## config.mk

```make
export PLATFORM = asap7
export DESIGN_NAME = if_id_stage
export DESIGN_NICKNAME = d
export VERILOG_FILES = /design/src/rtl/pipeline_pkg.sv /design/src/rtl/sat_counter.sv /design/src/rtl/if_id_stage.sv
export SDC_FILE = /design/constraint.sdc
export NUM_CORES = 1
export LEC_CHECK = 0
export ABC_AREA = 1
export ABC_CLOCK_PERIOD_IN_PS = 200
export BUFFER_PORTS_ARGS = -buffer_cell BUFx3_ASAP7_75t_R
export CAP_MARGIN = 20
export CORE_ASPECT_RATIO = 0.8
export CORE_MARGIN = 1
export CORE_UTILIZATION = 53
export CORNER = BC
export CTS_CLUSTER_SIZE = 28
export DETAILED_ROUTE_END_ITERATION = 8
export GPL_TIMING_DRIVEN = 1
export PLACE_DENSITY = 0.84
export SLEW_MARGIN = 20
export SYNTH_ARGS = -nofsm -noshare
export SYNTH_HDL_FRONTEND = slang
export SYNTH_SLANG_ARGS = --single-unit
```

## constraint.sdc

```tcl
# times in ps, capacitances in fF
create_clock -name Clk -period 200 [get_ports Clk]
set_input_delay 30 -clock Clk [delete_from_list [all_inputs] [get_ports Clk]]
set_output_delay 30 -clock Clk [all_outputs]
set_load 2 [all_outputs]
```

## src/rtl/pipeline_pkg.sv

```systemverilog
// Shared pipeline definitions: NOP encoding, IF/ID FSM state encoding, default reset PC.
package pipeline_pkg;

    localparam logic [31:0] NOP              = 32'h0000_0000;
    localparam logic [31:0] DEFAULT_RESET_PC = 32'h0000_0000;

    typedef enum logic [1:0] {
        ST_RUN   = 2'd0,
        ST_STALL = 2'd1,
        ST_FLUSH = 2'd2
    } state_t;

endpackage

```

## src/rtl/sat_counter.sv

```systemverilog
// Saturating up-counter with synchronous reset and clear; one-cycle update, holds at all-ones.
module sat_counter #(
    parameter int W = 4
) (
    input  logic         i_clk,
    input  logic         i_rst,
    input  logic         i_inc,
    input  logic         i_clr,
    output logic [W-1:0] o_count
);

    logic [W-1:0] r_count;

    always_ff @(posedge i_clk) begin
        if (i_rst || i_clr) begin
            r_count <= '0;
        end else if (i_inc && (r_count != {W{1'b1}})) begin
            r_count <= r_count + W'(1);
        end
    end

    assign o_count = r_count;

endmodule

```

## src/rtl/if_id_stage.sv

```systemverilog
// IF stage PC register plus IF/ID pipeline register with stall/flush FSM and stall watchdog.
// Optional perf counters (StallCount/FlushCount) enabled by IF_ID_STALL_STATS_EN.
module if_id_stage
    import pipeline_pkg::*;
#(
    parameter logic [31:0] RESET_PC  = DEFAULT_RESET_PC,
    parameter int          MAX_STALL = 8
) (
    input  logic        Clk,
    input  logic        Reset,
    input  logic        PCWrite,
    input  logic        IF_ID_Write,
    input  logic        Flush,
    input  logic [31:0] BranchTarget,
    input  logic [31:0] InstrIn,
    output logic [31:0] PC,
    output logic [31:0] Instruction_ID,
    output logic [31:0] PCPlus4_ID,
    output logic        Valid_ID,
    output logic [1:0]  State,
    output logic        StallError,
    output logic [15:0] StallCount,
    output logic [15:0] FlushCount
);

    logic [31:0] r_pc;
    logic [31:0] r_instr;
    logic [31:0] r_pc_plus4;
    logic        r_valid;
    logic        r_stall_err;
    state_t      r_state;
    state_t      w_next_state;
    logic [31:0] w_pc_plus4;
    logic        w_next_is_stall;
    logic [3:0]  w_stall_run;

    assign w_pc_plus4 = r_pc + 32'd4;

    always_ff @(posedge Clk) begin
        if (Reset) begin
            r_pc <= RESET_PC;
        end else if (Flush) begin
            r_pc <= BranchTarget;
        end else if (PCWrite) begin
            r_pc <= w_pc_plus4;
        end
    end

    // Flush squashes the ID slot regardless of IF_ID_Write.
    always_ff @(posedge Clk) begin
        if (Reset || Flush) begin
            r_instr    <= NOP;
            r_pc_plus4 <= '0;
            r_valid    <= 1'b0;
        end else if (IF_ID_Write) begin
            r_instr    <= InstrIn;
            r_pc_plus4 <= w_pc_plus4;
            r_valid    <= 1'b1;
        end
    end

    always_ff @(posedge Clk) begin
        if (Reset) begin
            r_state <= ST_RUN;
        end else begin
            r_state <= w_next_state;
        end
    end

    always_comb begin
        w_next_state = ST_RUN;
        if (Flush) begin
            w_next_state = ST_FLUSH;
        end else if (!PCWrite || !IF_ID_Write) begin
            w_next_state = ST_STALL;
        end
    end

    assign w_next_is_stall = (w_next_state == ST_STALL);

    sat_counter #(.W(4)) u_stall_run (
        .i_clk   (Clk),
        .i_rst   (Reset),
        .i_inc   (w_next_is_stall),
        .i_clr   (!w_next_is_stall),
        .o_count (w_stall_run)
    );

    // Fires on the edge that moves the run length from MAX_STALL-1 to MAX_STALL.
    always_ff @(posedge Clk) begin
        if (Reset) begin
            r_stall_err <= 1'b0;
        end else if (w_next_is_stall && (w_stall_run == 4'(MAX_STALL - 1))) begin
            r_stall_err <= 1'b1;
        end
    end

`ifdef IF_ID_STALL_STATS_EN
    sat_counter #(.W(16)) u_stall_cnt (
        .i_clk   (Clk),
        .i_rst   (Reset),
        .i_inc   (w_next_is_stall),
        .i_clr   (1'b0),
        .o_count (StallCount)
    );

    sat_counter #(.W(16)) u_flush_cnt (
        .i_clk   (Clk),
        .i_rst   (Reset),
        .i_inc   (Flush),
        .i_clr   (1'b0),
        .o_count (FlushCount)
    );
`else
    assign StallCount = '0;
    assign FlushCount = '0;
`endif

    assign PC             = r_pc;
    assign Instruction_ID = r_instr;
    assign PCPlus4_ID     = r_pc_plus4;
    assign Valid_ID       = r_valid;
    assign State          = r_state;
    assign StallError     = r_stall_err;

endmodule
```

# Word level (Yosys, flattened, before mapping)
# Cells that the tools add are included.
[word_totals]
regBits = 104
input_bits = 69
output_inout_bits = 132
elab_cells = 25
[classes]
add_sub_neg = 2
n_eq_ne = 3
mux = 4
n_reduce_logical = 9
[op_table]
columns = ["op", "n"]
rows = [
  ["two-way mux 32 bit", 2],
  ["adder 32 x 3 -> 32 bit (second input constant)", 1],
  ["adder 4 x 1 -> 4 bit (second input constant)", 1],
  ["equality test 4 x 3 -> 1 bit (second input constant)", 1],
  ["inequality test 4 bit (second input constant)", 1],
  ["logical NOT 1 bit", 3],
  ["logical OR 1 bit", 3],
  ["equality test 2 x 1 -> 1 bit (second input constant)", 1],
  ["logical AND 1 bit", 2],
  ["two-way mux 2 bit", 1],
  ["nonzero test 2 bit", 1],
  ["two-way mux 1 bit", 1],
]

# Longest topological paths before layout
# Gate-level depths: netlist of run 1.
[logic_depth]
word_depth = 7
mapped_depth = 9

# Modules after synthesis
# A second synthesis of run 1 with hierarchy kept.
[hier_totals]
hier_cells = 692
area_unflattened_um2 = 83.806
[modules_own_cells]
columns = ["mod", "n_inst", "cells_per_inst", "area_per_inst_um2", "seq_area_each_um2"]
rows = [
  ["if_id_stage", 1, 664, 80.277, 29.160],
  ["sat_counter", 1, 28, 3.528, 1.166],
]

# Least setup slack after synthesis of run 1
# No wires, ideal clock.
[synth_timing]
path_kind = "register to register"
startpoint = "register r_pc[2], in the netlist PC[2]"
endpoint = "register r_pc_plus4[12], in the netlist PCPlus4_ID[12]"
t_arrival_ps = 167.6
t_required_ps = 184.9
slack_ps = 17.3
stages_incl_launch_ff = 7
synth_period_minus_slack_ps = 182.7
cell_sequence = "DFFHQNx1 -> NOR2x2 -> NAND2x2 -> NOR2x2 -> NAND2x2 -> XOR2x2 -> OA21x2"
[synth_via]
elab_chain_len = 1
[synth_lines]
columns = ["item", "line", "source"]
rows = [
  ["start, declared", "if_id_stage.sv:26", "logic [31:0] r_pc;"],
  ["start signal, assigned", "if_id_stage.sv:43", "r_pc <= BranchTarget;"],
  ["start signal, assigned", "if_id_stage.sv:45", "r_pc <= w_pc_plus4;"],
  ["adder 32 x 3 -> 32 bit", "if_id_stage.sv:37", "assign w_pc_plus4 = r_pc + 32'd4;"],
  ["end signal, assigned", "if_id_stage.sv:57", "r_pc_plus4 <= w_pc_plus4;"],
  ["end, declared", "if_id_stage.sv:28", "logic [31:0] r_pc_plus4;"],
]
# Every way passes these cells.
# A chain may end at the register's enable or synchronous reset.

# Worst setup path in the final report of run 1
[layout_timing]
startpoint = "register r_pc[5], in the netlist PC[5]"
endpoint = "register r_pc[11], in the netlist PC[11]"
[layout_via]
elab_chain_len = 3
[layout_lines]
columns = ["item", "line", "source"]
rows = [
  ["adder 32 x 3 -> 32 bit", "if_id_stage.sv:37", ""],
  ["two-way mux 32 bit", "if_id_stage.sv:44", "end else if (PCWrite) begin"],
  ["two-way mux 32 bit", "if_id_stage.sv:42", "end else if (Flush) begin"],
]
# Every way passes these cells. The select of a mux whose other input is x is not followed.

==> impl_metrics.csv, run 1 <==
group,metric,value,unit
run_status,outcome,"finished, final reports clean",
worst_setup_path,required,244,ps
finish,fin_util,0.6835,
yosys,synth_adder_area_share,0,
floorplanning,die_area,209.7,um2
sta,finalHoldViolCount,0,
cts,cts_buffer_depth,2,
yosys,synth_comb_area_leader,"compound AO/OA/AOI/OAI gates",
drt,drc,0,
place,io_buffers,168,
global_route,grt_usage,0.1111,
finish,final_area,105.0,um2
yosys,synth.top_cell.area_share,0.3679,
floorplanning,core_area,153.6,um2
cts,htreeDepth,3,
yosys,synth-seq-cells,104,
sta,slew_headroom,0.6646,
sta,skew,3.819,ps
yosys,syn_avg_cell_area,0.1212,um2
yosys,yosys.area_share.simple,0.1852,
yosys,ys_top_cells_by_count,"118 x INVx1, 104 x DFFHQNx1, 101 x OA21x2",
min_path,min_path_cells,4,
sta,finalSetupViolations,0,
drt,vias,6515,
sta,worst_pin_slew,107.3,ps
worst_setup_path,endpoint_kind,"flop",
cts,insertion_delay,51,ps
finish,antenna_cells,0,
yosys,yosysUniqueCellTypes,29,
yosys,synth.cell_area,82.44,um2
floorplanning,io_pins,201,
drt,ant_nets,0,
drt,wl_per_cell,1.956,um
yosys,yosysSeqAreaShare,0.3679,
sta,setup_tns,0,ps
drt,wl,1.952,mm
floorplanning,start_util,0.5366,
worst_setup_path,cp.arrival,237,ps
global_route,grt.overflow.total,0,
power_and_ir_drop,p_per_area,16600,mW/mm2
cts,numClockSinks,104,
sta,slew_violations,0,
yosys,synth_xor_area_frac,0.02741,
worst_setup_path,crit_fanout,5,
floorplanning,placementRows,41,
yosys,syn_inst,680,
drt,wl_m3,898,um
yosys,synthTopCellsByArea,"DFFHQNx1 37%, OA21x2 13%, INVx1 6.3%",
worst_setup_path,startpoint_type,"flop",
drt,first_iter_violations,95,
finish,fillers,755,
finish,syn2layout_area_growth,27.38,%
worst_setup_path,reg2reg_slack,7,ps
run,cap_violations,0,
sta,rsz0062_at_grt,"no",
yosys,synth_compound_area_frac,0.2929,
drt,dr_wl_m4,242,um
drt,m2_length,716,um
finish,finalNonFillerCells,998,
worst_setup_path,r2r_end,"PC[11]",
drt,vias_per_cell,6.528,
global_route,grt_max_degree,66,
drt,first_pass_iters,3,
yosys,synthArstFlopShare,0,
sta,fin_hold_ws,2.887,ps
min_path,whs_endpoint,"PC[12]",
cts,cts_made_buffers,9,
place,place_area,97.47,um2
global_route,grt_pass1_vias,6155,
cts,root_buffer,"BUFx4",
cts,clk_pin_slew_worst_paths,23,ps
yosys,yosysMostFrequentCell,"INVx1",
cts,cts_tree,"done",
cts,cts_setup_buffers,0,
worst_setup_path,path_class,"reg -> reg",
place,dp_hpwl,1.469,mm
yosys,ys_warn_count,1,
min_path,hold_path.class,"in -> reg",
floorplanning,die_w,15.94,um
finish,drive_gt1_frac,0.4585,
sta,fmax,5.185,GHz
finish,regArea,30.34,um2
place,placed_cells,910,
power_and_ir_drop,p_leak,64.93,nW
yosys,synth_flop_cell,"DFFHQNx1",
finish,multi_input_comb_area,41.67,um2
worst_setup_path,reg2reg_depth,8,
worst_setup_path,r2r_start,"PC[5]",
global_route,grt_first_pass_wirelength,3.002,mm
sta,post-route-min-period,192.9,ps
power_and_ir_drop,ir_worst_vdd,0.008315,V
sta,fin_crit_sh,0.9644,
finish,fin_nets,980,
place,place.gp.congestion,0.5636,
yosys,yosys.area.top_type,"DFFHQNx1",
min_path,hp-start,"BranchTarget[12]",
floorplanning,fp.dieH,13.15,um
-- worst max-delay path by stage --
stage               startpoint             end  slack (ps)  cells after the start
global route             PC[5]          PC[11]         0.2                      8
detailed placement       PC[6]  PCPlus4_ID[25]          11                      8
global placement         PC[6]  PCPlus4_ID[21]          15                      8
finish                   PC[5]          PC[11]           7                      8
floorplan                PC[2]  PCPlus4_ID[12]          17                      6
CTS                      PC[6]          PC[11]           5                      8
-- where the power goes --
| group | internal [mW] | switching, mW |
|---|---|---|
| sequential | 0.818 | 0.0272 |
| combinational | 0.190 | 0.186 |
| clock | 0.230 | 0.291 |
-- flip-flops by register name (all words and copies together) (netlist names) --
| signal | flops |
|---|---|
| Instruction_ID | 32 |
| Valid_ID | 1 |
| StallError | 1 |
| PC | 32 |
| PCPlus4_ID | 32 |
| State | 2 |
| u_stall_run.o_count | 4 |
-- kinds of logic after synthesis --
logic type,count (synthesis)
compound gates,218
xor+xnor,14
buf+inv,188
flops,104
other cells,1
simple gates,155
-- area by class of cell --
cell class              instances  area share
multi-input cells             387      0.3968
flip-flops and latches        104      0.2889
repair buffers                257      0.2058
inverters                     120     0.05068
well taps                      82     0.02277
clock buffers                  11     0.01513
tie cells                      32     0.01333
clock inverters                 5    0.006526
-- critical path, cell delays in order (launching register included) --
cell      delay (ps)
DFFHQNx1          52
NOR2x1            20
NAND2x1           18
NOR2x2            19
NAND2x2           15
XOR2x2            30
NAND2x1            8
AOI21x1            9
BUFx2             15
-- per-stage QoR --
step	setup slack (ps)	total power [mW]
floorplan	17.35	1.113
global placement	14.55	1.215
detailed placement	10.76	1.218
CTS	5.133	1.739
global route	0.1689	1.788
finish	7.120	1.743
-- layer usage --
| layer | GRT usage | up-vias | share of wire |
|---|---|---|---|
| M2 | 0.2507 | 3380 | 0.37 |
| M1 | - | 2556 | - |
| M5 | 0.03556 | 0 | 0.049 |
| M6 | 0 | 0 | 0 |
| M7 | 0 | - | 0 |
| M3 | 0.2103 | 464 | 0.46 |
| M4 | 0.05044 | 115 | 0.12 |
-- what timing repair did --
item,4_1_cts,5_1_grt
endpoints found under the setup margin,0,8
hold endpoints to repair,45,21
gates resized for setup,0,1
hold buffers,51,21
-- layout by cell type (no fill, tap or decap), drive strengths merged, types with 6 or more instances in the layout --
cell / instances
DFFHQN: 104
AOI22: 21
NOR2: 57
NAND2: 62
BUF: 268
NAND3: 8
AO21: 25
AOI21: 43
TIELO: 32
XOR2: 14
OA21: 101
AND2: 17
NOR3: 6
AO22: 11
OAI21: 15
INV: 124
Note: power is estimated with default switching activity, not from simulation.
==> run 2, diff against run 1 <==
- BUFFER_PORTS_ARGS: -buffer_cell BUFx3_ASAP7_75t_R -> unset
- CORE_UTILIZATION: 53 -> 56
- DONT_BUFFER_PORTS: unset -> 1
- PLACE_DENSITY: 0.84 -> 0.76
==> run 2 against run 1 <==
Register-to-register slack worse by 3 ps. Critical path depth stayed put. Clock power is 21% higher. Combinational power is 21% lower. Hold slack worse by 0.85 ps. Clock skew is 0.92 ps higher. Sequential share of layout area is 3.6 points higher. Flip-flop and latch count stayed put. Via count is 6.1% lower. Largest cell class unchanged. Largest power group unchanged.
==> impl_metrics.csv, run 2 (synthesized netlist as in run 1, its figures left out) <==
group,metric,value,unit
worst_setup_path,path_buf_inv,1,
sta,setup_tns,0,ps
worst_setup_path,path_cells,"NOR2x1, NAND2x1, NOR2x1, NAND2x1, INVx1, NAND2x1, NAND2x1, AOI21x1",
sta,finalHoldViolCount,0,
power_and_ir_drop,p_total,1.775,mW
worst_setup_path,slowest_delay,55,ps
global_route,grt_usage,0.1140,
cts,numClockSinks,104,
sta,worst_pin_slew,185.1,ps
worst_setup_path,cp.arrival,234,ps
finish,antenna_cells,0,
global_route,grt_max_degree,53,
finish,syn2layout_area_growth,13.42,%
floorplanning,start_util,0.5799,
cts,clk_pin_slew_worst_paths,25,ps
worst_setup_path,reg2reg_slack,4,ps
power_and_ir_drop,p_leak,54.71,nW
worst_setup_path,endpoint_kind,"flop",
worst_setup_path,endpoint,"PCPlus4_ID[23]",
sta,fin_hold_ws,2.037,ps
drt,drc,0,
drt,first_iter_violations,76,
worst_setup_path,path_class,"reg -> reg",
global_route,grt.overflow.total,0,
run_status,outcome,"finished, final reports clean",
floorplanning,core_area,142.2,um2
drt,vias,6118,
floorplanning,die_area,200.0,um2
sta,rsz0062_at_grt,"no",
cts,cts_buffer_depth,2,
global_route,grt_pass1_vias,5785,
worst_setup_path,startpoint_type,"flop",
worst_setup_path,crit_fanout,5,
drt,first_pass_iters,3,
finish,drive_gt1_frac,0.3690,
sta,fmax,5.108,GHz
power_and_ir_drop,p_per_area,18980,mW/mm2
drt,wl,1.891,mm
worst_setup_path,crit_slowest_cell,"DFFHQNx1",
global_route,grt_first_pass_wirelength,2.892,mm
floorplanning,fp.dieH,12.85,um
sta,finalSetupViolations,0,
worst_setup_path,required,239,ps
floorplanning,placementRows,39,
cts,insertion_delay,52,ps
worst_setup_path,reg2reg_depth,8,
sta,fin_crit_sh,0.9789,
min_path,hold_path.class,"in -> reg",
finish,fin_nets,850,
worst_setup_path,cp-startpoint,"PC[12]",
sta,slew_violations,0,
cts,cts_tree,"done",
cts,htreeDepth,3,
floorplanning,die_w,15.56,um
worst_setup_path,r2r_end,"PCPlus4_ID[23]",
drt,ant_nets,0,
place,place_area,81.87,um2
power_and_ir_drop,ir_worst_vdd,0.006593,V
run,cap_violations,0,
worst_setup_path,crit_family,"simple AND/OR/NAND/NOR gates",
place,place.gp.congestion,0.6099,
sta,slew_headroom,0.4215,
worst_setup_path,cp_num_cells,8,
drt,wl_per_cell,2.189,um
worst_setup_path,crit_top_cell,"NAND2x1",
worst_setup_path,r2r_start,"PC[12]",
sta,skew,4.741,ps
place,dp_hpwl,1.327,mm
finish,layout_common_cells,"118 x INVx1, 118 x BUFx2, 103 x DFFHQNx1",
cts,cts_made_buffers,9,
floorplanning,io_pins,201,
finish,final_area,93.50,um2
cts,root_buffer,"BUFx4",
place,io_buffers,0,
drt,vias_per_cell,7.081,
sta,post-route-min-period,195.8,ps
==> run 2: changes by cell type in the layout (fill, tap and decap cells not counted) <==
cell / before / now
BUFx12: 1 / 0
BUFx2: 72 / 118
BUFx24: 1 / 3
BUFx3: 182 / 6
BUFx4f: 0 / 1
CKINVDCx6p67: 0 / 1
CKINVDCx8: 1 / 0
INVx3: 2 / 0
INVx5: 2 / 1
INVx6: 1 / 2
==> run 2: tightest hold or removal path: cells and delay by family <==
kind	cells	cell delay (ps)
buf+inv	2	24
compound gates	2	13
==> run 2: through the flow <==
| step | setup WS [ps] | cells | util |
|---|---|---|---|
| floorplan | 17.35 | 711 | - |
| global placement | 13.10 | 729 | 0.5759 |
| detailed placement | 11.51 | 729 | 0.5759 |
| CTS | 4.714 | 852 | 0.6514 |
| global route | 0.2750 | 864 | 0.6577 |
| finish | 4.213 | 864 | 0.6577 |
==> run 2: how the worst min path moves through the flow <==
stage	from	end	slack, ps	cells after the start
final	BranchTarget[15]	PC[15]	2	4
after floorplan	BranchTarget[0]	PC[0]	33	1
after CTS	InstrIn[5]	Instruction_ID[5]	0.4	3
after global routing	InstrIn[15]	Instruction_ID[15]	-0.6	3
after global placement	Reset	PC[13]	31	1
after detailed placement	Reset	PC[12]	30	1
==> run 2: per-layer routing <==
layer	track usage	part of all wire	wire length [um]	up-vias
M1	-	-	-	2296
M2	0.2653	0.38	728	3238
M3	0.2120	0.43	822	475
M4	0.04928	0.13	246	109
M5	0.03365	0.049	93	0
M6	0	0	0	0
M7	0	0	0	-
==> run 2: layout make-up <==
class | instances | area [um2]
Clock buffer | 13 | 2.347
Clock inverter | 3 | 0.5832
Inverter | 120 | 5.322
Tie cell | 32 | 1.400
Timing Repair Buffer | 127 | 9.564
Sequential cell | 104 | 30.34
Fill cell | 741 | 48.65
Multi-Input combinational cell | 387 | 41.67
Tap cell | 78 | 2.274
==> run 2: power breakdown <==
part / internal [mW] / switching (mW) / total, mW
Sequential: 0.818 / 0.0283 / 0.847
Clock: 0.335 / 0.295 / 0.630
Combinational: 0.131 / 0.167 / 0.298
Total: 1.28 / 0.491 / 1.78
==> run 2: timing repair <==
| action | 4_1_cts | 5_1_grt |
|---|---|---|
| hold buffers | 107 | 11 |
| setup buffers | 0 | 1 |
| endpoints found under the setup margin | 0 | 14 |
| gates resized for setup | 0 | 1 |
| hold endpoints to repair | 87 | 11 |
==> run 3, diff against run 2 <==
- ABC_AREA: 1 -> unset
==> run 3 against run 2 <==
The flow now finishes with violations (setup timing). Critical endpoint is now PC[20]. Sequential share of layout area grew 0.60 points. Die area shrank 5.7%. Largest power group unchanged. Largest cell class unchanged. Clock-buffer cell count grew 1. Flip-flop and latch count is the same. Register-to-register slack lost 12 ps.
==> impl_metrics.csv, run 3 <==
group,metric,value,unit
cts,cts_tree,"done",
worst_setup_path,path_cells,"OR5x1, OR4x2, BUFx6f, OR3x1, XNOR2x2, AO22x1",
floorplanning,placementRows,38,
place,place.gp.congestion,0.5793,
worst_setup_path,crit_fanout,14,
global_route,grt_usage,0.1228,
floorplanning,fp.dieH,12.48,um
floorplanning,die_area,188.5,um2
drt,ant_nets,0,
floorplanning,core_area,134.1,um2
worst_setup_path,path_buf_inv,1,
cts,cts_buffer_depth,2,
drt,drc,0,
place,place_area,78.73,um2
run_status,outcome,"finished, violations left",
power_and_ir_drop,seqPwrFrac,0.493,
global_route,grt_max_degree,51,
cts,insertion_delay,52,ps
sta,worst_pin_slew,91.79,ps
yosys,ys_top_cells_by_count,"110 x INVx1, 104 x DFFHQNx1, 74 x BUFx2",
worst_setup_path,path_class,"reg -> reg",
finish,fin_nets,861,
power_and_ir_drop,swShare,0.2642,
sta,skew,4.436,ps
power_and_ir_drop,p_per_area,18710,mW/mm2
yosys,yosysUniqueCellTypes,29,
global_route,grt_pass1_vias,6024,
worst_setup_path,slowest_delay,40,ps
yosys,synth.top_cell.area_share,0.3942,
global_route,m3_usage,0.2382,
yosys,synthArstFlopShare,0,
drt,vias_per_cell,7.183,
yosys,yosysSeqAreaShare,0.3942,
cts,cts_made_buffers,9,
floorplanning,die_w,15.10,um
drt,vias,6271,
floorplanning,io_pins,201,
sta,post-route-min-period,208.0,ps
cts,htreeDepth,3,
power_and_ir_drop,pwr-share-comb,0.175,
cts,root_buffer,"BUFx4",
worst_setup_path,crit_family,"simple AND/OR/NAND/NOR gates",
sta,fin_crit_sh,1.040,
drt,wl,1.923,mm
worst_setup_path,required,243,ps
power_and_ir_drop,p_leak,58.17,nW
place,io_buffers,0,
floorplanning,start_util,0.5738,
cts,clk_pin_slew_worst_paths,23,ps
drt,first_pass_iters,4,
yosys,yosysMostFrequentCell,"INVx1",
yosys,synthTopCellsByArea,"DFFHQNx1 39%, OA211x2 7.7%, BUFx2 7.0%",
cts,numClockSinks,104,
global_route,grt.busiest_layer,"M2",
drt,wl_per_cell,2.203,um
worst_setup_path,crit_slowest_cell,"DFFHQNx1",
yosys,syn_avg_cell_area,0.1202,um2
worst_setup_path,cp.arrival,251,ps
power_and_ir_drop,ir_worst_vdd,0.007547,V
finish,drive_gt1_frac,0.4078,
finish,layout_common_cells,"142 x BUFx2, 109 x INVx1, 104 x DFFHQNx1",
yosys,syn_inst,640,
yosys,yosys.area.top_type,"DFFHQNx1",
finish,final_common_cell,"BUFx2",
global_route,use_m4,0.06125,
yosys,synth_flop_cell,"DFFHQNx1",
yosys,ys_warn_count,1,
finish,fin_util,0.6843,
sta,worst_slack,-7.954,ps
finish,fillers,685,
yosys,synth-seq-cells,104,
sta,slew_headroom,0.7132,
yosys,synth.cell_area,76.94,um2
sta,fin_hold_ws,1.789,ps
global_route,grt_first_pass_wirelength,2.918,mm
drt,first_iter_violations,152,
worst_setup_path,startpoint_type,"flop",
global_route,grtUsagem2,0.2571,
power_and_ir_drop,p_switching,453.7,uW
min_path,hold_path.class,"in -> reg",
finish,syn2layout_area_growth,19.25,%
worst_setup_path,endpoint_kind,"flop",
power_and_ir_drop,p_clk_frac,0.332,
run,cap_violations,0,
sta,fmax,4.809,GHz
sta,finalHoldViolCount,0,
sta,slew_violations,0,
global_route,grt.overflow.total,0,
place,dp_hpwl,1.287,mm
finish,antenna_cells,0,
run_status,violations,"setup timing",
power_and_ir_drop,p_int,1.263,mW
finish,final_area,91.75,um2
sta,finalSetupViolations,21,
sta,rsz0062_at_grt,"yes",
-- run 3: cell count changes after synthesis, sizes merged, moves of 10 or more --
cell	previous run	this run
NOR2	57	34
AO32	0	20
OA211	0	51
NAND2	62	52
XOR2	14	0
OR3	0	29
AOI21	43	6
OR4	0	18
AOI22	21	0
OR2	1	13
OA21	101	22
AND3	2	15
XNOR2	0	17
INV	120	110
-- run 3: layout make-up --
cell class                      count  area (um2)  share of cell area
Clock buffer                       14       2.216             0.02415
Clock inverter                      2      0.1458            0.001589
Inverter                          110       4.826             0.05260
Multi-Input combinational cell    348       35.97              0.3920
Sequential cell                   104       30.33              0.3305
Tap cell                           76       2.216             0.02415
Tie cell                           32       1.400             0.01526
Timing Repair Buffer              187       14.65              0.1597
-- run 3: power groups by stage --
stage | sequential (mW) | clock, mW | combinational [mW]
after CTS | 0.846 | 0.569 | 0.291
after global placement | 0.876 | 0 | 0.229
after global routing | 0.849 | 0.591 | 0.313
after floorplan | 0.878 | 0 | 0.224
after detailed placement | 0.877 | 0 | 0.231
final | 0.846 | 0.570 | 0.301
-- run 3: layer usage --
| metal | part of all wire | vias to the layer above | wire, um |
|---|---|---|---|
| M1 | - | 2362 | - |
| M2 | 0.34 | 3206 | 646 |
| M3 | 0.45 | 553 | 862 |
| M4 | 0.15 | 148 | 292 |
| M5 | 0.063 | 2 | 122 |
| M6 | 0 | 0 | 0 |
| M7 | 0 | - | 0 |
-- run 3: cells by family (layout without fill, tap and decap cells) --
family / count (synthesis) / in the layout / share of synthesized area
AO/OA/AOI/OAI: 140 / 140 / 0.2037
XOR/XNOR: 17 / 17 / 0.03563
buffers and inverters: 187 / 313 / 0.1383
flip-flops: 104 / 104 / 0.3942
other: 1 / 32 / 0.0005685
AND/OR/NAND/NOR: 191 / 191 / 0.2276
-- run 3: final timing paths --
check,start,endpoint,slack (ps),depth (start not counted)
worst max-delay path,PC[6],PC[20],-8,6
worst min-delay path,Flush,PC[30],2,2
worst max register to register,PC[6],PC[20],-8,6
worst min register to register,u_stall_run.o_count[3],u_stall_run.o_count[3],45,1
-- run 3: metrics by stage --
stage | setup TNS [ps] | instances | total power [mW] | worst slack (ps)
final | -79.22 | 873 | 1.717 | -7.954
after floorplan | -780.7 | 671 | 1.102 | -40.98
after global routing | -183.4 | 873 | 1.753 | -11.53
after detailed placement | -92.64 | 712 | 1.107 | -9.023
after global placement | -68.38 | 712 | 1.104 | -7.665
after CTS | -50.46 | 858 | 1.707 | -6.307
-- run 3: what timing repair did --
| action | in CTS | in global routing |
|---|---|---|
| setup buffers | 2 | 2 |
| endpoints found under the setup margin | 20 | 28 |
| gates resized for setup | 2 | 0 |
| pin swaps | 4 | 6 |
| hold buffers | 128 | 13 |
| hold endpoints to repair | 86 | 17 |
